--- src/rtl/irq_controller_pkg.sv ---
// Shared constants, register offsets and types for the interrupt controller.
package irq_controller_pkg;

  localparam int unsigned N_IRQ_DEF = 6;
  localparam int unsigned ID_W_DEF  = 3;
  localparam int unsigned ADDR_W    = 3;
  localparam int unsigned DATA_W    = 32;

  localparam logic [ADDR_W-1:0] OFF_CTRL = 3'd0;
  localparam logic [ADDR_W-1:0] OFF_MASK = 3'd1;
  localparam logic [ADDR_W-1:0] OFF_PEND = 3'd2;
  localparam logic [ADDR_W-1:0] OFF_TRIG = 3'd3;
  localparam logic [ADDR_W-1:0] OFF_VEC  = 3'd4;
  localparam logic [ADDR_W-1:0] OFF_EOI  = 3'd5;

  typedef enum logic {
    IDLE    = 1'b0,
    SERVICE = 1'b1
  } state_e;

  // One peripheral-bus write beat as seen by the controller.
  typedef struct packed {
    logic              we;
    logic [ADDR_W-1:0] addr;
    logic [DATA_W-1:0] wd;
  } bus_wr_t;

endpackage

--- src/rtl/irq_controller_if.sv ---
// CPU-side bus and interrupt handshake of the interrupt controller.
interface irq_controller_if
  import irq_controller_pkg::*;
#(
  parameter int unsigned ID_W = ID_W_DEF
) ();

  logic [ADDR_W-1:0] pr_addr;
  logic              pr_we;
  logic [DATA_W-1:0] pr_wd;
  logic [DATA_W-1:0] pr_rd;
  logic              irq_out;
  logic [ID_W-1:0]   irq_id;
  logic              int_ack;

  modport master (
    output pr_addr, pr_we, pr_wd, int_ack,
    input  pr_rd, irq_out, irq_id
  );

  modport slave (
    input  pr_addr, pr_we, pr_wd, int_ack,
    output pr_rd, irq_out, irq_id
  );

endinterface

--- src/rtl/irq_controller_prio_enc.sv ---
// Fixed-priority encoder: lowest set index wins.
module irq_prio_enc #(
  parameter int unsigned N = 6,
  parameter int unsigned W = 3
) (
  input  logic [N-1:0] vec_i,
  output logic         any_c,
  output logic [W-1:0] id_c
);

  always_comb begin
    any_c = |vec_i;
    id_c  = '0;
    for (int i = int'(N) - 1; i >= 0; i--) begin
      if (vec_i[i]) id_c = W'(i);
    end
  end

endmodule

--- src/rtl/irq_controller.sv ---
// Programmable interrupt controller: pending capture, masking, priority
// selection and an ack/EOI service handshake toward the CPU.
module irq_controller
  import irq_controller_pkg::*;
#(
  parameter int unsigned N_IRQ = N_IRQ_DEF,
  parameter int unsigned ID_W  = ID_W_DEF
) (
  input  logic             clk,
  input  logic             reset,
  input  logic [N_IRQ-1:0] irq_in,
  irq_controller_if.slave  bus
);

  bus_wr_t wr;

  logic             gie_q,     gie_d;
  logic [N_IRQ-1:0] mask_q,    mask_d;
  logic [N_IRQ-1:0] pend_q,    pend_d;
  logic [N_IRQ-1:0] trig_q,    trig_d;
  logic [N_IRQ-1:0] irq_q,     irq_d;
  logic [ID_W-1:0]  isr_id_q,  isr_id_d;
  logic             irq_out_q, irq_out_d;
  logic [ID_W-1:0]  irq_id_q,  irq_id_d;
  state_e           state_q,   state_d;

  logic             wr_ctrl, wr_mask, wr_pend, wr_trig, wr_eoi;
  logic             ack_fire;
  logic [N_IRQ-1:0] rise, w1c, ack_clr, active;
  logic             any_c;
  logic [ID_W-1:0]  sel_c;
  logic [DATA_W-1:0] rd_c;
  logic             unused_wd;

  assign wr.we   = bus.pr_we;
  assign wr.addr = bus.pr_addr;
  assign wr.wd   = bus.pr_wd;

  assign unused_wd = ^wr.wd[DATA_W-1:N_IRQ];

  assign active = pend_q & mask_q;

  irq_prio_enc #(.N(N_IRQ), .W(ID_W)) u_prio (
    .vec_i (active),
    .any_c (any_c),
    .id_c  (sel_c)
  );

  // Next-state logic for registers, pending bits and the service FSM.
  always_comb begin
    wr_ctrl  = wr.we && (wr.addr == OFF_CTRL);
    wr_mask  = wr.we && (wr.addr == OFF_MASK);
    wr_pend  = wr.we && (wr.addr == OFF_PEND);
    wr_trig  = wr.we && (wr.addr == OFF_TRIG);
    wr_eoi   = wr.we && (wr.addr == OFF_EOI);
    ack_fire = bus.int_ack && irq_out_q && (state_q == IDLE);

    gie_d    = wr_ctrl ? wr.wd[0] : gie_q;
    mask_d   = wr_mask ? wr.wd[N_IRQ-1:0] : mask_q;
    trig_d   = wr_trig ? wr.wd[N_IRQ-1:0] : trig_q;
    irq_d    = irq_in;

    rise     = irq_in & ~irq_q;
    w1c      = wr_pend ? wr.wd[N_IRQ-1:0] : '0;
    ack_clr  = ack_fire ? (N_IRQ'(1) << irq_id_q) : '0;
    // Edge bits: a new rising edge beats any clear; level bits follow the line.
    pend_d   = (trig_q & ((pend_q & ~w1c & ~ack_clr) | rise)) |
               (~trig_q & irq_in);

    state_d  = state_q;
    isr_id_d = isr_id_q;
    case (state_q)
      IDLE: begin
        if (ack_fire) begin
          state_d  = SERVICE;
          isr_id_d = irq_id_q;
        end
      end
      SERVICE: begin
        if (wr_eoi) state_d = IDLE;
      end
      default: state_d = IDLE;
    endcase

    irq_out_d = gie_q && (state_q == IDLE) && any_c && !ack_fire;
    irq_id_d  = sel_c;
  end

  always_ff @(posedge clk or negedge reset) begin
    if (!reset) begin
      gie_q     <= 1'b0;
      mask_q    <= '0;
      pend_q    <= '0;
      trig_q    <= '0;
      irq_q     <= '0;
      isr_id_q  <= '0;
      irq_out_q <= 1'b0;
      irq_id_q  <= '0;
      state_q   <= IDLE;
    end else begin
      gie_q     <= gie_d;
      mask_q    <= mask_d;
      pend_q    <= pend_d;
      trig_q    <= trig_d;
      irq_q     <= irq_d;
      isr_id_q  <= isr_id_d;
      irq_out_q <= irq_out_d;
      irq_id_q  <= irq_id_d;
      state_q   <= state_d;
    end
  end

  // Register read mux; unmapped offsets read zero.
  always_comb begin
    rd_c = '0;
    case (wr.addr)
      OFF_CTRL: rd_c[0]         = gie_q;
      OFF_MASK: rd_c[N_IRQ-1:0] = mask_q;
      OFF_PEND: rd_c[N_IRQ-1:0] = pend_q;
      OFF_TRIG: rd_c[N_IRQ-1:0] = trig_q;
      OFF_VEC: begin
        rd_c[ID_W-1:0]   = isr_id_q;
        rd_c[DATA_W-1]   = (state_q == SERVICE);
      end
      default: rd_c = '0;
    endcase
  end

  assign bus.pr_rd   = rd_c;
  assign bus.irq_out = irq_out_q;
  assign bus.irq_id  = irq_id_q;

endmodule
--- src/flat_wrapper.sv ---
// flat-port wrapper written by rule: the top's interface ports become plain ports
module irq_controller_flat import irq_controller_pkg::*;
#(
  parameter int unsigned N_IRQ = N_IRQ_DEF,
  parameter int unsigned ID_W  = ID_W_DEF
)
  (clk, reset, irq_in, bus_pr_addr, bus_pr_we, bus_pr_wd, bus_int_ack, bus_pr_rd, bus_irq_out, bus_irq_id);
  irq_controller_if #(.ID_W(ID_W)) bus_i ();
  input  logic clk;
  input  logic reset;
  input  logic [N_IRQ-1:0] irq_in;
  input wire logic [$bits(bus_i.pr_addr)-1:0] bus_pr_addr;
  input wire logic [$bits(bus_i.pr_we)-1:0] bus_pr_we;
  input wire logic [$bits(bus_i.pr_wd)-1:0] bus_pr_wd;
  input wire logic [$bits(bus_i.int_ack)-1:0] bus_int_ack;
  output wire logic [$bits(bus_i.pr_rd)-1:0] bus_pr_rd;
  output wire logic [$bits(bus_i.irq_out)-1:0] bus_irq_out;
  output wire logic [$bits(bus_i.irq_id)-1:0] bus_irq_id;
  assign bus_i.pr_addr = bus_pr_addr;
  assign bus_i.pr_we = bus_pr_we;
  assign bus_i.pr_wd = bus_pr_wd;
  assign bus_i.int_ack = bus_int_ack;
  assign bus_pr_rd = bus_i.pr_rd;
  assign bus_irq_out = bus_i.irq_out;
  assign bus_irq_id = bus_i.irq_id;
  irq_controller #(.N_IRQ(N_IRQ), .ID_W(ID_W)) u_core (.clk(clk), .reset(reset), .irq_in(irq_in), .bus(bus_i));
endmodule
--- config.mk ---
export PLATFORM = asap7
export DESIGN_NAME = irq_controller_flat
export DESIGN_NICKNAME = d
export VERILOG_FILES = /design/src/rtl/irq_controller_pkg.sv /design/src/rtl/irq_controller_if.sv /design/src/rtl/irq_controller_prio_enc.sv /design/src/rtl/irq_controller.sv /design/src/flat_wrapper.sv
export SDC_FILE = /design/constraint.sdc
export NUM_CORES = 1
export LEC_CHECK = 0
export BUFFER_PORTS_ARGS = -buffer_cell BUFx2_ASAP7_75t_R
export CAP_MARGIN = 20
export CORE_MARGIN = 1
export CORE_UTILIZATION = 55
export CORNER = TC
export CTS_CLUSTER_DIAMETER = 40
export CTS_CLUSTER_SIZE = 28
export DETAILED_ROUTE_END_ITERATION = 7
export PLACE_DENSITY = 0.89
export SLEW_MARGIN = 20
export SYNTH_ARGS = -nofsm -noshare
export SYNTH_HDL_FRONTEND = slang
export SYNTH_SLANG_ARGS = --single-unit
export TNS_END_PERCENT = 50
--- constraint.sdc ---
# times in ps, capacitances in fF
create_clock -name clk -period 352 [get_ports clk]
set_input_delay 17.6 -clock clk [delete_from_list [all_inputs] [get_ports clk]]
set_output_delay 17.6 -clock clk [all_outputs]
set_load 2 [all_outputs]
## Word-level counts from Yosys, hierarchy flattened

Index checks and enable logic that the tools add are counted.

- Flip-flop bits (word level): 33
- Input port bits: 45
- Output and inout bits: 36
- Logic and storage cells: 57

- Equality and inequality tests: 5
- Shift operators: 1
- Multiplexer cells: 15
- Bitwise logic cells: 13
- Reduce and logical (&&, ||, !) cells: 14

Operator list:

| kind | count |
|---|---|
| $and 6x6->6 | 6 |
| $not 6->6 | 4 |
| $mux 3 | 6 |
| $mux 6 | 2 |
| $or 6x6->6 | 2 |
| $logic_and 1x1->1 | 10 |
| $pmux 3 s3 | 1 |
| $pmux 2 s4 | 1 |
| $eq 3x2->1 const B | 2 |
| $eq 3x3->1 const B | 2 |
| $reduce_or 6->1 | 1 |
| $shl 1x3->6 const A | 1 |
| $pmux 1 s5 | 1 |
| $eq 3x1->1 const B | 1 |
| $logic_not 3->1 | 1 |
| $mux 1 | 3 |
| $pmux 1 s2 | 1 |
| $reduce_and 2->1 | 1 |
| $logic_not 1->1 | 1 |
| $not 1->1 | 1 |

## Depth between registers and ports, before layout

Gate-level depths: netlist of the first run.

- Word-level depth: 9
- Gate-level depth with buffers: 6
- Gate-level depth less buffers: 4

## By module

A second synthesis of the first run with hierarchy kept.

- Cells, all modules: 197
- Area total of the unflattened synthesis: 27.483 µm²

Modules (own cells, without submodules):

| module | instances | cells an instance | area each (µm²) | sequential area each (µm²) |
|---|---|---|---|---|
| irq_controller | 1 | 186 | 26.565 | 12.510 |
| irq_prio_enc | 1 | 11 | 0.919 | 0.000 |

## Worst setup path before layout of the first run

Ideal clock, no wire load.

- Path type: register -> register
- Start point: register u_core.state_q
- End point: register u_core.pend_q[4]
- Setup time: 8.5 ps
- Arrival: 181.4 ps
- Path slack: 162.1 ps
- Cell stages (with the launch flop): 5
- Buffers on the path: 0
- Cell sequence: DFFASRHQNx1 > NAND2x1 > OR2x2 > OR4x1 > AO21x1

- Longest elaborated chain between the ends: 8

RTL lines:

| element | RTL line | RTL |
|---|---|---|
| from (decl) | irq_controller.sv:25 | `state_e state_q, state_d;` |
| from (signal assigned) | irq_controller.sv:109 | `state_q <= state_d;` |
| $not 1->1 (no line) | -- |  |
| $logic_and 1x1->1 | irq_controller.sv:56 | `ack_fire = bus.int_ack && irq_out_q && (state_q == IDLE);` |
| $mux 6 | irq_controller.sv:65 | `ack_clr = ack_fire ? (N_IRQ'(1) << irq_id_q) : '0;` |
| $not 6->6 | irq_controller.sv:67 | `pend_d = (trig_q & ((pend_q & ~w1c & ~ack_clr) \| rise)) \|` |
| $and 6x6->6 | irq_controller.sv:67 |  |
| $or 6x6->6 | irq_controller.sv:67 |  |
| $and 6x6->6 | irq_controller.sv:67 |  |
| $or 6x6->6 | irq_controller.sv:67 |  |
| via u_core.pend_d[4] | irq_controller.sv:19 | `logic [N_IRQ-1:0] pend_q, pend_d;` |
| to (signal assigned) | irq_controller.sv:103 | `pend_q <= pend_d;` |
| to (decl) | irq_controller.sv:19 |  |

The timed path passes the listed nets, and every way through them passes these cells.
A chain may end at the register's enable or synchronous reset.

## Worst setup path in the final report of the first run

- Start point: register u_core.trig_q[0]
- End point: output port bus_pr_rd[0]

- Longest elaborated chain between the ends: 1

RTL lines:

| element | RTL line | RTL |
|---|---|---|
| from (decl) | irq_controller.sv:20 | `logic [N_IRQ-1:0] trig_q, trig_d;` |
| from (signal assigned) | irq_controller.sv:104 | `trig_q <= trig_d;` |
| $pmux 1 s5 | irq_controller.sv:116 | `case (wr.addr)` |
| to (decl) | flat_wrapper.sv:16 | `output wire logic [$bits(bus_i.pr_rd)-1:0] bus_pr_rd;` |

No other way between the ends.

==> results.md, run 1 <==
Outcome:
- The flow ran to the end, but the final reports show violations.
- The final reports fail on hold timing.

Timing:
- The maximum clock rate is about 3700 MHz.
- The tightest hold path in the finished design has a slack of -1.44 ps.
- In the finished design, the share of the clock period the worst path needs comes to 76.2%.
- On the final layout, the worst clock skew is 4.83 ps.
- Setup repair after global routing left no endpoint under its margin.
- Setup violations remaining at the end of the flow were counted as 0.
- The minimum period implied by the final worst setup slack is roughly 270 ps.
- The tightest slew margin relative to the limit is approximately 54%.
- The final-report hold violation count is 2.
- The setup slack after layout is 83.6 ps.
- The transition at the pin with the smallest max-transition slack is roughly 150 ps.
- Adding up every negative setup slack in the final design gives 0 ps.
- The final max-slew violation count was 0.

Global routing:
- The via count of the first global-routing pass was slightly above 2000.
- The first-pass GRT wire length is around 860 µm.
- In the global route stage, overall resource usage came out at around 8.6%.
- For this run the aggregate overflow at the end of global routing stands at 0.
- Entering global routing, the biggest net connects 34 pins.

Clock tree:
- The count of clock tree sinks is 33.
- The buffer levels on the longest clock path is 2.
- The buffer cell driving the clock tree root is BUFx2_ASAP7_75t_R.
- TritonCTS built the clock tree.
- The maximum level of the CTS H-tree is 2.
- In this run, CTS created clock tree buffers numbering 5.
- The clock latency reported for the late side of the worst-skew pair is ~53 ps.
- The quantity of gates resized following cts is 0.
- Clock-pin slew was measured on the worst setup and hold paths at between 30 and 40 ps.

Setup path:
- STA classifies the critical path endpoint as a primary output.
- The data required time of the critical path is roughly 330 ps.
- The launch point of the worst reg-to-reg path is u_core.state_q$_DFF_PN0_.
- In this run the worst path has a maximum fanout of 4.
- The internal reg-to-reg setup slack is about 140 ps.
- The length in cells of the worst reg-to-reg path is 4.
- The terminus of the critical flop-to-flop path is u_core.pend_q[5]$_DFF_PN0_.
- The startpoint kind of the worst setup timing path is a flop.
- The data arrival time at the worst-slack endpoint is about 250 ps.
- The category of the critical setup timing path is reg -> out.

Floorplan:
- The placement row count is 26.
- The core area is roughly 50 µm².
- The die covers 83.2 µm².
- The effective utilization at floorplan is a little under three fifths.
- From left edge to right edge, the die measures 9.12 µm.
- From bottom edge to top edge, the die measures approximately 9.1 µm.
- For this design the top-level I/O count stands at about 80.

Logic synthesis:
- The count of synthesis-stage warnings from yosys is 1.
- The most used flip-flop cell after synthesis is DFFASRHQNx1_ASAP7_75t_R.
- The synthesized area per cell is about 0.14 µm².
- In this run, synthesis produced a sequential element count of 33.
- The number of instances in the synthesized netlist is just under 200.
- Counting distinct cell types in the post-synthesis netlist gives 30.
- Sequential cells were found to cover between 40% and 50% of the synthesized design area.
- The synthesized area is about 28 µm².
- The fraction of synthesis flops using an asynchronous set or reset pin is 100%.

Routing:
- Dividing the detail-routed wire length by the instance count gives 1.62 µm.
- The post-route M2 wirelength is 178 µm.
- In this run, the number of DRC markers left after iteration 0 of detailed routing was 16.
- The count of nets left with antenna violations after detail routing is 0.
- The detailed-router iteration count before antenna repair is 2.
- After detailed routing, the number of remaining DRC violations is 0.
- After detailed routing, the M4 layer carries around 51 µm of wire.
- Dividing the detail-routed via count by the number of cells gives around 6.
- Summed over all nets, wire length on M3 after detailed routing comes to roughly 280 µm.
- The via count of the routed design is 2010.
- The final wirelength is approximately 540 µm.

Final layout:
- The share of final-layout standard cells stronger than drive strength 1 is roughly two fifths.
- The final-stage net count is roughly 330.
- The count of antenna diodes in the layout is 0.
- The area growth from synthesis to layout is 20.8%.
- The share of the core filled with cells in the final layout is 67.8%.

Flow run:
- The total of max-cap violations is 0.

Power and ir drop:
- The total power density per cell area is approximately 10000 nW/µm².
- The leakage power figure is between 20 and 25 nW.
- The worst supply voltage drop on vdd is about 1.8 mV.

Placement:
- Buffers placed on the I/O ports in this run total 29.
- Summed over all nets, the half-perimeter wirelength after detailed placement is 399 µm.
- The routability congestion estimate from global placement is ~0.57.
- The placement-stage worst setup slack is between 100 and 150 ps.

Hold path:
- The tightest min-delay check is of the in -> async type.
[cells in the mapped netlist (3+ instances only)]
cell / count / area [µm²]
AND2x2_ASAP7_75t_R: 6 / 0.525
AO21x1_ASAP7_75t_R: 15 / 1.31
AO21x2_ASAP7_75t_R: 4 / 0.408
AOI211x1_ASAP7_75t_R: 6 / 1.05
AOI21x1_ASAP7_75t_R: 3 / 0.350
BUFx2_ASAP7_75t_R: 26 / 1.90
BUFx3_ASAP7_75t_R: 3 / 0.262
BUFx6f_ASAP7_75t_R: 3 / 0.437
DFFASRHQNx1_ASAP7_75t_R: 33 / 12.5
INVx1_ASAP7_75t_R: 11 / 0.481
NAND2x1_ASAP7_75t_R: 12 / 1.05
NOR2x1_ASAP7_75t_R: 16 / 1.40
OA211x2_ASAP7_75t_R: 4 / 0.467
OA21x2_ASAP7_75t_R: 20 / 2.04
OA22x2_ASAP7_75t_R: 3 / 0.437
OAI22x1_ASAP7_75t_R: 4 / 0.583
OR2x2_ASAP7_75t_R: 3 / 0.262
OR3x1_ASAP7_75t_R: 4 / 0.350
OR4x1_ASAP7_75t_R: 6 / 0.612
[worst max-delay path by stage]
stage	from	to	slack, ps	depth (start not counted)
after floorplan	u_core.state_q$_DFF_PN0_	u_core.pend_q[4]$_DFF_PN0_	162	4
after global placement	u_core.state_q$_DFF_PN0_	u_core.pend_q[5]$_DFF_PN0_	146	4
after detailed placement	u_core.state_q$_DFF_PN0_	u_core.pend_q[5]$_DFF_PN0_	145	4
after CTS	u_core.trig_q[0]$_DFFE_PN0P_	bus_pr_rd[0]	83	5
after global routing	u_core.trig_q[0]$_DFFE_PN0P_	bus_pr_rd[0]	75	5
final	u_core.trig_q[0]$_DFFE_PN0P_	bus_pr_rd[0]	84	5
[metrics by stage]
stage | power [W] | std cells | hold WS [ps] | area [µm²]
after global placement | 0.000269 | 300 | 24.3 | 31.1
after CTS | 0.000339 | 333 | 0.978 | 33.6
after detailed placement | 0.000271 | 300 | 24.5 | 31.1
after floorplan | 0.000255 | 252 | -3.56 | 30.3
final | 0.000340 | 334 | -1.44 | 33.7
after global routing | 0.000351 | 334 | 0.285 | 33.7
[routing by layer]
layer / part of all wire [%] / track usage [%]
M2: 33 / 16.9
M3: 51 / 17.9
M4: 9.4 / 3.29
M5: 6.7 / 4.19
M6: 0 / 0
M7: 0 / 0
[state kept, by name (all words and copies together), names as in the netlist]
signal,flops
u_core.state_q,1
u_core.trig_q,6
u_core.pend_q,6
u_core.mask_q,6
u_core.bus.irq_out,1
u_core.bus.irq_id,3
u_core.isr_id_q,3
u_core.gie_q,1
u_core.irq_q,6
[what timing repair did]
action / CTS / global route
hold buffers: 25 / 1
setup buffers: 0 / 0
setup endpoints to repair: 0 / 0
hold endpoints to repair: 56 / 1
[worst max-delay path, stage by stage, from the launching register on]
cell and delay (ps):
DFFASRHQNx1_ASAP7_75t_R 78, AND2x2_ASAP7_75t_R 31, AO21x1_ASAP7_75t_R 24, OAI22x1_ASAP7_75t_R 14, AO32x1_ASAP7_75t_R 29, BUFx2_ASAP7_75t_R 22
[area by class of cell]
class / count / area [µm²]
Multi-Input combinational cell: 114 / 11.7
Clock inverter: 1 / 0.0729
Clock buffer: 7 / 0.612
Tap cell: 52 / 1.52
Timing Repair Buffer: 55 / 4.01
Sequential cell: 33 / 12.5
Fill cell: 274 / 16.0
Tie cell: 58 / 2.54
Inverter: 14 / 0.729
[cell families (layout without fill, tap and decap cells)]
family                 Yosys count  in the layout  synth area share (%)
buffers and inverters           47             77                  12.9
other                            2             58                 0.314
and+or+nand+nor                 53             53                  17.3
AOI/OAI and AO/OA               61             61                  24.7
DFF                             33             33                  44.9
[power by group]
| part | leakage [nW] | internal [W] | switching [W] |
|---|---|---|---|
| registers | 5.86 | 0.000129 | 0.0000310 |
| clock network | 0.725 | 0.0000278 | 0.0000382 |
| logic | 13.7 | 0.0000591 | 0.0000554 |
[cells in the final DEF, fill, tap and decap left out, drive strengths merged]
master	netlist	layout
AND4	4	4
OAI22	4	4
OA22	3	3
OR3	4	4
TIEHI	1	33
AO32	1	1
OA211	4	4
TIELO	1	25
AND3	2	2
AO21	19	19
OA21	20	20
DFFASRHQN	33	33
INV	14	15
NAND2	12	12
BUF	33	62
AOI21	3	3
OAI21	1	1
OR4	6	6
AOI211	6	6
AND2	6	6
NOR2	16	16
OR2	3	3
Power figures use the tool's default switching activity.
==> run 2: changes to the inputs <==
--- a/config.mk
+++ b/config.mk
@@ -8,12 +8,12 @@
 export BUFFER_PORTS_ARGS = -buffer_cell BUFx2_ASAP7_75t_R
 export CAP_MARGIN = 20
 export CORE_MARGIN = 1
-export CORE_UTILIZATION = 55
+export CORE_UTILIZATION = 46
 export CORNER = TC
 export CTS_CLUSTER_DIAMETER = 40
 export CTS_CLUSTER_SIZE = 28
 export DETAILED_ROUTE_END_ITERATION = 7
-export PLACE_DENSITY = 0.89
+export PLACE_DENSITY = 0.8
 export SLEW_MARGIN = 20
 export SYNTH_ARGS = -nofsm -noshare
 export SYNTH_HDL_FRONTEND = slang
==> constraint.sdc (replaced) <==
# times in ps, capacitances in fF
create_clock -name clk -period 245 [get_ports clk]
set_input_delay 12.25 -clock clk [delete_from_list [all_inputs] [get_ports clk]]
set_output_delay 12.25 -clock clk [all_outputs]
set_load 2 [all_outputs]
==> run 2 against run 1 <==
Net effect:
- worst setup slack lost 79 ps
- the run now ends clean
- final cell count grew 5.4%
- global-route usage shrank 1.4 points
- largest power group unchanged
==> results.md, run 2 (synthesis results as in run 1) <==
Power and ir drop:
- Internal power comes to approximately 0.00034 W.
- The clock network is responsible for 21.3% of the overall power.
- In this run the power spent charging and discharging nets is approximately 0.00018 W.
- The share of total power dissipated in sequential elements is between 40 and 50%.
- The total power of the final layout is roughly 0.00052 W.
- Summed over all cells, the static leakage comes to 21.9 nW.
- The proportion of power drawn by combinational gates is 35.4%.
- The switching portion of total power is approximately a third.
- The worst supply voltage drop on vdd is between 3 and 4 mV.
- Power spread over the standard cell area amounts to about 15000 nW/µm².

Global routing:
- The total congestion overflow is 0.
- The M3 track demand over resource is between 10% and 20%.
- The overall track demand over capacity in global routing is slightly above 7%.
- The pin count of the biggest net entering global routing is 30.
- In this run the most used layer during global routing was M2.
- The M2 usage in global routing is about 17%.
- The M4 routing resource usage after global routing is approximately 2.4%.
- The via count of the first global-routing pass was ~1900.
- The first-pass GRT wire length is a little under 900 µm.

Setup path:
- The delay of the slowest cell on the worst path is 65 ps.
- For flop-to-flop paths, the worst setup slack is around 35 ps.
- For the worst setup path, the data required time is roughly 230 ps.
- The cell with the biggest individual delay on the critical path is DFFASRHQNx1_ASAP7_75t_R.
- The top fanout value on the critical path is 2.
- Walking the worst path, the cells encountered are AND2x2, AO21x1, OAI22x1, AO32x1, BUFx3.
- The launch point of the worst reg-to-reg path is u_core.state_q$_DFF_PN0_.
- The startpoint kind of the worst setup timing path is a flop.
- Measured in cells, the most critical reg-to-reg path has a length of 4.
- The capturing element type of the critical path is a primary output.
- In this run the critical register-to-register path is captured at u_core.pend_q[4]$_DFF_PN0_.
- Data on the critical path arrives at its endpoint at roughly 230 ps.
- The critical path is of the reg -> out type.

Placement:
- The quantity of I/O buffers inserted on ports is 29.
- Once placement finished, the instance area stood at approximately 31 µm².
- The placement-stage worst setup slack is roughly 39 ps.
- The detailed placement HPWL is slightly above 400 µm.
- The routability congestion estimate from global placement is between 0.5 and 0.6.

Floorplan:
- The floorplan step set the die width to 9.78 µm.
- Row generation in the floorplan step produced 28 rows.
- The overall die area is approximately 96 µm².
- between 80 and 90 I/O pins were placed.
- The core area is 58.4 µm².
- For this configuration, the core starts out at a cell density of between 40 and 50%.
- In this run the vertical extent of the chip is between 9 and 10 µm.

Final layout:
- The top cell types in the final layout, fill and taps aside, are BUFx2_ASAP7_75t_R (65), DFFASRHQNx1_ASAP7_75t_R (33), TIEHIx1_ASAP7_75t_R (33), TIELOx1_ASAP7_75t_R (25), OA21x2_ASAP7_75t_R (20).
- Relative to the synthesized area, the layout overhead comes to 26.0%.
- The number of antenna diodes in the final layout is 0.
- At the end of the flow the core is filled with cells to roughly 60%.
- The share of final-layout standard cells stronger than drive strength 1 is between 40% and 50%.
- The most frequent standard cell in the layout excluding fill and tap cells is BUFx2_ASAP7_75t_R.
- Fill cells in the final layout number around 320.
- The finished layout cell area is 35.1 µm².
- After the last flow step, the layout net total stands at 340.

Flow run:
- The total of max-cap violations is 0.

Timing:
- Setup repair after global routing could not meet its margin everywhere.
- For this run, the top clock speed supported by timing is between 4000 and 5000 MHz.
- The final-report hold violation count came to 0.
- The ratio of final minimum period to clock period is between 90% and 100%.
- The worst pin sits at a relative slew slack of about three fifths.
- At the pin with the least slew margin, the transition time is between 100 and 150 ps.
- Setup slack on the critical path of the routed design comes to ~4.6 ps.
- The final number of setup-violating endpoints is 0.
- The final max-slew violation count is 0.
- Clock skew on the completed layout was measured at 5.38 ps.
- The routed design could run at a clock period as short as about 240 ps.

Clock tree:
- The clock latency reported for the late side of the worst-skew pair is between 50 and 60 ps.
- No sink is reached through more buffers than the 2 on the longest clock path.
- The count of clock tree sinks is 33.
- The CTS clock-pin slew for the worst setup and hold paths is between 20 and 30 ps.
- Clock tree synthesis inserted a total of 5 buffers.
- TritonCTS built the clock tree.
- The H-tree generated during clock tree synthesis spans 2 levels.
- The tree is rooted in a BUFx2_ASAP7_75t_R.

Routing:
- The via count of the routed design is about 2000.
- The first detailed-routing pass took 3 iterations.
- The final wirelength is roughly 560 µm.
- The routed length per placed instance is around 1.6 µm.
- The residual DRC count is 0.
- Dividing the detail-routed via count by the number of cells gives about 5.7.
- In this run the remaining antenna-violating nets after routing total 0.
- The first routing iteration left 43 violations.

Outcome:
- The run finished with clean final reports.

Hold path:
- The hold-critical path endpoint is u_core.state_q$_DFF_PN0_.
- The worst hold path belongs to the class in -> reg.
- The number of cells on the worst hold path is 4.
- The worst hold path startpoint is bus_int_ack.
run 2: changes by cell type in the layout (fill, tap and decap cells not counted):
cell,before,now
BUFx10_ASAP7_75t_R,0,2
BUFx8_ASAP7_75t_R,1,0
INVx3_ASAP7_75t_R,1,0
BUFx2_ASAP7_75t_R,61,65
BUFx3_ASAP7_75t_R,0,10
run 2: how the worst max path moves through the flow:
| stage | start | end | slack (ps) | depth (start not counted) |
|---|---|---|---|---|
| 2_1_floorplan | u_core.state_q$_DFF_PN0_ | u_core.pend_q[4]$_DFF_PN0_ | 55 | 4 |
| 3_3_place_gp | u_core.state_q$_DFF_PN0_ | u_core.pend_q[4]$_DFF_PN0_ | 40 | 4 |
| 3_5_place_dp | u_core.state_q$_DFF_PN0_ | u_core.pend_q[4]$_DFF_PN0_ | 39 | 4 |
| 4_1_cts | u_core.trig_q[0]$_DFFE_PN0P_ | bus_pr_rd[0] | 1 | 5 |
| 5_1_grt | u_core.trig_q[2]$_DFFE_PN0P_ | bus_pr_rd[2] | -2 | 4 |
| 6_report | u_core.trig_q[0]$_DFFE_PN0P_ | bus_pr_rd[0] | 5 | 5 |
run 2: cell type report:
| class | instances | area [µm²] | share of cell area [%] |
|---|---|---|---|
| sequential | 33 | 12.5 | 35.6 |
| multi-input combinational | 114 | 11.7 | 33.3 |
| timing repair buffer | 69 | 5.18 | 14.7 |
| tie | 58 | 2.54 | 7.22 |
| tap | 56 | 1.63 | 4.65 |
| clock buffer | 8 | 0.846 | 2.41 |
| inverter | 14 | 0.729 | 2.08 |
run 2: worst max-delay path, delay by kind of cell (launching register included):
family	cells	cell delay (ps)
buffers and inverters	1	21
AND/OR/NAND/NOR	1	26
flip-flops	1	65
AO/OA/AOI/OAI	3	66
run 2: what timing repair did:
| item | CTS | global route |
|---|---|---|
| pin swaps | 0 | 4 |
| gates resized for setup | 0 | 4 |
| endpoints found under the setup margin | 1 | 5 |
| setup buffers | 1 | 4 |
| hold endpoints to repair | 58 | 0 |
| hold buffers | 34 | 0 |
run 2: stage by stage:
step	TNS (ps)	cells	hold slack (ps)
2_1_floorplan	0	252	-8.91
3_3_place_gp	0	305	19.0
3_5_place_dp	0	305	19.2
4_1_cts	0	348	0.130
5_1_grt	-4.18	352	0.716
6_report	0	352	1.53
run 2: layer usage:
layer  wire length [µm]  vias to the layer above
M6                    0                        0
M2                  221                     1076
M1                    -                      784
M4                   53                       32
M3                  257                      121
M7                    0                        -
M5                   26                        0
run 2: power groups by stage:
stage          clock network, W  registers [W]  logic [W]
2_1_floorplan                 0       0.000222   0.000144
3_3_place_gp                  0       0.000230   0.000162
3_5_place_dp                  0       0.000231   0.000163
4_1_cts                0.000112       0.000225   0.000176
5_1_grt                0.000118       0.000227   0.000193
6_report               0.000111       0.000225   0.000184
==> run 3: changes to the inputs <==
--- a/config.mk
+++ b/config.mk
@@ -8,12 +8,12 @@
 export BUFFER_PORTS_ARGS = -buffer_cell BUFx2_ASAP7_75t_R
 export CAP_MARGIN = 20
 export CORE_MARGIN = 1
-export CORE_UTILIZATION = 46
+export CORE_UTILIZATION = 51
 export CORNER = TC
 export CTS_CLUSTER_DIAMETER = 40
 export CTS_CLUSTER_SIZE = 28
 export DETAILED_ROUTE_END_ITERATION = 7
-export PLACE_DENSITY = 0.8
+export PLACE_DENSITY = 0.84
 export SLEW_MARGIN = 20
 export SYNTH_ARGS = -nofsm -noshare
 export SYNTH_HDL_FRONTEND = slang
==> constraint.sdc (replaced) <==
# times in ps, capacitances in fF
create_clock -name clk -period 240 [get_ports clk]
set_input_delay 12 -clock clk [delete_from_list [all_inputs] [get_ports clk]]
set_output_delay 12 -clock clk [all_outputs]
set_load 2 [all_outputs]
==> run 3 against run 2 <==
Net effect:
- the run now ends with setup timing unresolved
- design area grew 0.50%
- worst setup slack lost 4.8 ps
- clock power shrank 19%
==> results.md, run 3 (synthesis results as in run 1) <==
Clock tree:
- TritonCTS built the clock tree.
- The later pin in the worst-skew pair is clocked with a latency of between 50 and 60 ps.
- The count of clock tree sinks is 33.
- The clock tree synthesis step divided the H-tree into 2 levels.
- Clock tree synthesis inserted a total of 5 buffers.
- The buffer cell driving the clock tree root is BUFx2_ASAP7_75t_R.
- The CTS clock-pin slew for the worst setup and hold paths is ~27 ps.
- Counting along the longest clock path gives a buffer depth of 2.

Global routing:
- The pin count of the biggest net entering global routing is 21.
- The overall track demand over capacity in global routing is between 8 and 9%.
- The via count of the first global-routing pass came to between 1500 and 2000.
- Global routing finished with a remaining overflow of 0.
- The first-pass GRT wire length is 898 µm.

Final layout:
- The area growth from synthesis to layout is 26.6%.
- The count of cells in the finished layout, fillers not included, comes to 355.
- The count of antenna diodes in the layout is 0.
- Of the cells placed in the final design, the portion with a size suffix greater than 1 is a little over two fifths.
- In the final design database the tool counted 346 nets.
- The number of fillers in the final layout is 312.
- The most frequent standard cell in the layout excluding fill and tap cells is BUFx2_ASAP7_75t_R.
- The top cell types in the final layout, fill and taps aside, are BUFx2_ASAP7_75t_R (69), DFFASRHQNx1_ASAP7_75t_R (33), TIEHIx1_ASAP7_75t_R (33), TIELOx1_ASAP7_75t_R (25), OA21x2_ASAP7_75t_R (20).

Setup path:
- The category of the critical setup timing path is reg -> out.
- STA puts the critical path data required time at ~230 ps.
- The capturing element type of the critical path is a primary output.
- The startpoint kind of the worst setup timing path is a flop.
- Measured in cells, the most critical reg-to-reg path has a length of 4.
- In this run the worst path has a maximum fanout of 2.
- For the worst setup path, the data arrival time is between 200 and 250 ps.
- The internal reg-to-reg setup slack is roughly 48 ps.

Power and ir drop:
- The proportion of power drawn by combinational gates is between 30% and 40%.
- The part of the total power dissipated in the clock network is approximately 18%.
- In this run the power spent charging and discharging nets is 0.000182 W.
- The completed layout was analyzed and its total power is around 0.0005 W.
- The internal power contribution is 0.000330 W.
- Summed over all cells, the static leakage comes to approximately 22 nW.
- The share of total power in sequential cells is approximately 44%.
- Net switching is 35.5% of the power.
- The worst supply voltage drop on vdd is ~4.2 mV.
- Power spread over the standard cell area amounts to ~14000 nW/µm².

Timing:
- The ratio of final minimum period to clock period is 100%.
- The setup slack after layout is -0.160 ps.
- At the pin with the least slew margin, the transition time is between 80 and 90 ps.
- The tightest slew margin relative to the limit is between 70% and 80%.
- The smallest clock period supported by the final layout is computed as 240 ps.
- The setup skew after layout is 4.23 ps.
- Derived from the worst setup path, the maximum achievable clock frequency is ~4200 MHz.
- The final max-slew violation count is 0.
- Setup repair after global routing could not meet its margin everywhere.
- The final number of setup-violating endpoints is 1.
- The final-report hold violation count is 0.

Floorplan:
- The floorplan step set the die height to 9.39 µm.
- The initialized floorplan defines 27 standard-cell rows.
- For this configuration, the core starts out at a cell density of a little over half.
- The I/O pin count is between 80 and 90.
- The width of the chip is 9.39 µm.
- The core area is about 54 µm².
- The overall die area is between 80 and 90 µm².

Routing:
- The final layout contains routed wiring with a total length of between 500 and 600 µm.
- The via count of the routed design is roughly 2100.
- The count of nets left with antenna violations once routing finished came out at 0.
- After detailed routing, the M4 layer carries 70 µm of wire.
- The detailed-routed wire length on M3 is ~280 µm.
- The routed length per placed instance is 1.62 µm.
- In the final routing, the length of wire on M2 measures 189 µm.
- Using the TritonRoute via totals, the vias-per-cell ratio works out to 6.01.
- The violation count after the first detailed-routing iteration is 14.
- The uppermost layer routed is M5.
- The residual DRC count is 0.
- The detailed-router iteration count before antenna repair is 2.

Placement:
- The detailed placement HPWL is 409 µm.
- The number of placed instances, taps included is 304.
- Routability-driven placement finished with a final weighted congestion of between 0.5 and 0.6.
- The quantity of I/O buffers inserted on ports is 29.

Outcome:
- The final reports fail on setup timing.
- The run finished, with violations left.

Flow run:
- The tool flagged a number of max-cap violations equal to 0.

Hold path:
- The number of cells on the worst hold path is 3.
- In this run the worst hold path is classified as in -> reg.
## run 3: changes by cell type in the layout (fill, tap and decap cells not counted), sizes merged
cell / previous run / this run
BUF: 77 / 82
## run 3: final timing paths
check	start	endpoint
min reg2reg	u_core.bus.irq_id[0]$_DFF_PN0_	u_core.isr_id_q[0]$_DFFE_PN0P_
max reg2reg	u_core.pend_q[5]$_DFF_PN0_	u_core.bus.irq_id[0]$_DFF_PN0_
min in group asynchronous	reset	u_core.trig_q[4]$_DFFE_PN0P_
max	u_core.trig_q[0]$_DFFE_PN0P_	bus_pr_rd[0]
max in group asynchronous	reset	u_core.pend_q[0]$_DFF_PN0_
min	bus_pr_wd[0]	u_core.trig_q[0]$_DFFE_PN0P_
## run 3: per-stage QoR
stage / hold slack (ps) / instance area (µm²) / worst slack (ps) / util [%] / TNS (ps)
after detailed placement: 18.9 / 31.3 / 36.8 / 58.5 / 0
after CTS: 0.107 / 34.4 / -0.312 / 64.2 / -0.312
after global placement: 18.7 / 31.3 / 37.5 / 58.5 / 0
after global routing: 0.991 / 35.3 / -9.85 / 65.9 / -15.9
final: 2.98 / 35.3 / -0.160 / 65.9 / -0.160
after floorplan: -9.16 / 30.3 / 50.1 / - / 0
## run 3: power groups by stage
stage | Sequential, W | Combinational [W] | Clock [W]
after floorplan | 0.000227 | 0.000147 | 0
after global placement | 0.000233 | 0.000167 | 0
after detailed placement | 0.000234 | 0.000169 | 0
after CTS | 0.000229 | 0.000181 | 0.0000905
after global routing | 0.000228 | 0.000205 | 0.0000956
final | 0.000226 | 0.000196 | 0.0000900
## run 3: layout make-up
class / instances / area [µm²] / share of cell area [%]
Multi-Input combinational cell: 114 / 11.7 / 33.1
Clock buffer: 7 / 0.612 / 1.73
Inverter: 14 / 0.729 / 2.07
Tie cell: 58 / 2.54 / 7.19
Timing Repair Buffer: 75 / 5.64 / 16.0
Tap cell: 54 / 1.57 / 4.46
Sequential cell: 33 / 12.5 / 35.4
## run 3: per-layer routing
layer  vias to the layer above  GRT usage, %
M3                         168          16.5
M5                           0          3.55
M2                        1130          16.8
M1                         795             -
M4                          40          3.17
M7                           -             0
M6                           0             0
## run 3: timing repair
action	CTS	global route
gates resized for setup	1	2
hold buffers	32	5
hold endpoints to repair	59	5
setup buffers	1	6
endpoints found under the setup margin	1	6
pin swaps	1	2
## run 3: critical path, stage by stage (launching register included)
cell                     delay [ps]
DFFASRHQNx1_ASAP7_75t_R          64
AND2x2_ASAP7_75t_R               26
AO21x1_ASAP7_75t_R               24
OAI22x1_ASAP7_75t_R              13
AO32x1_ASAP7_75t_R               29
BUFx3_ASAP7_75t_R                21
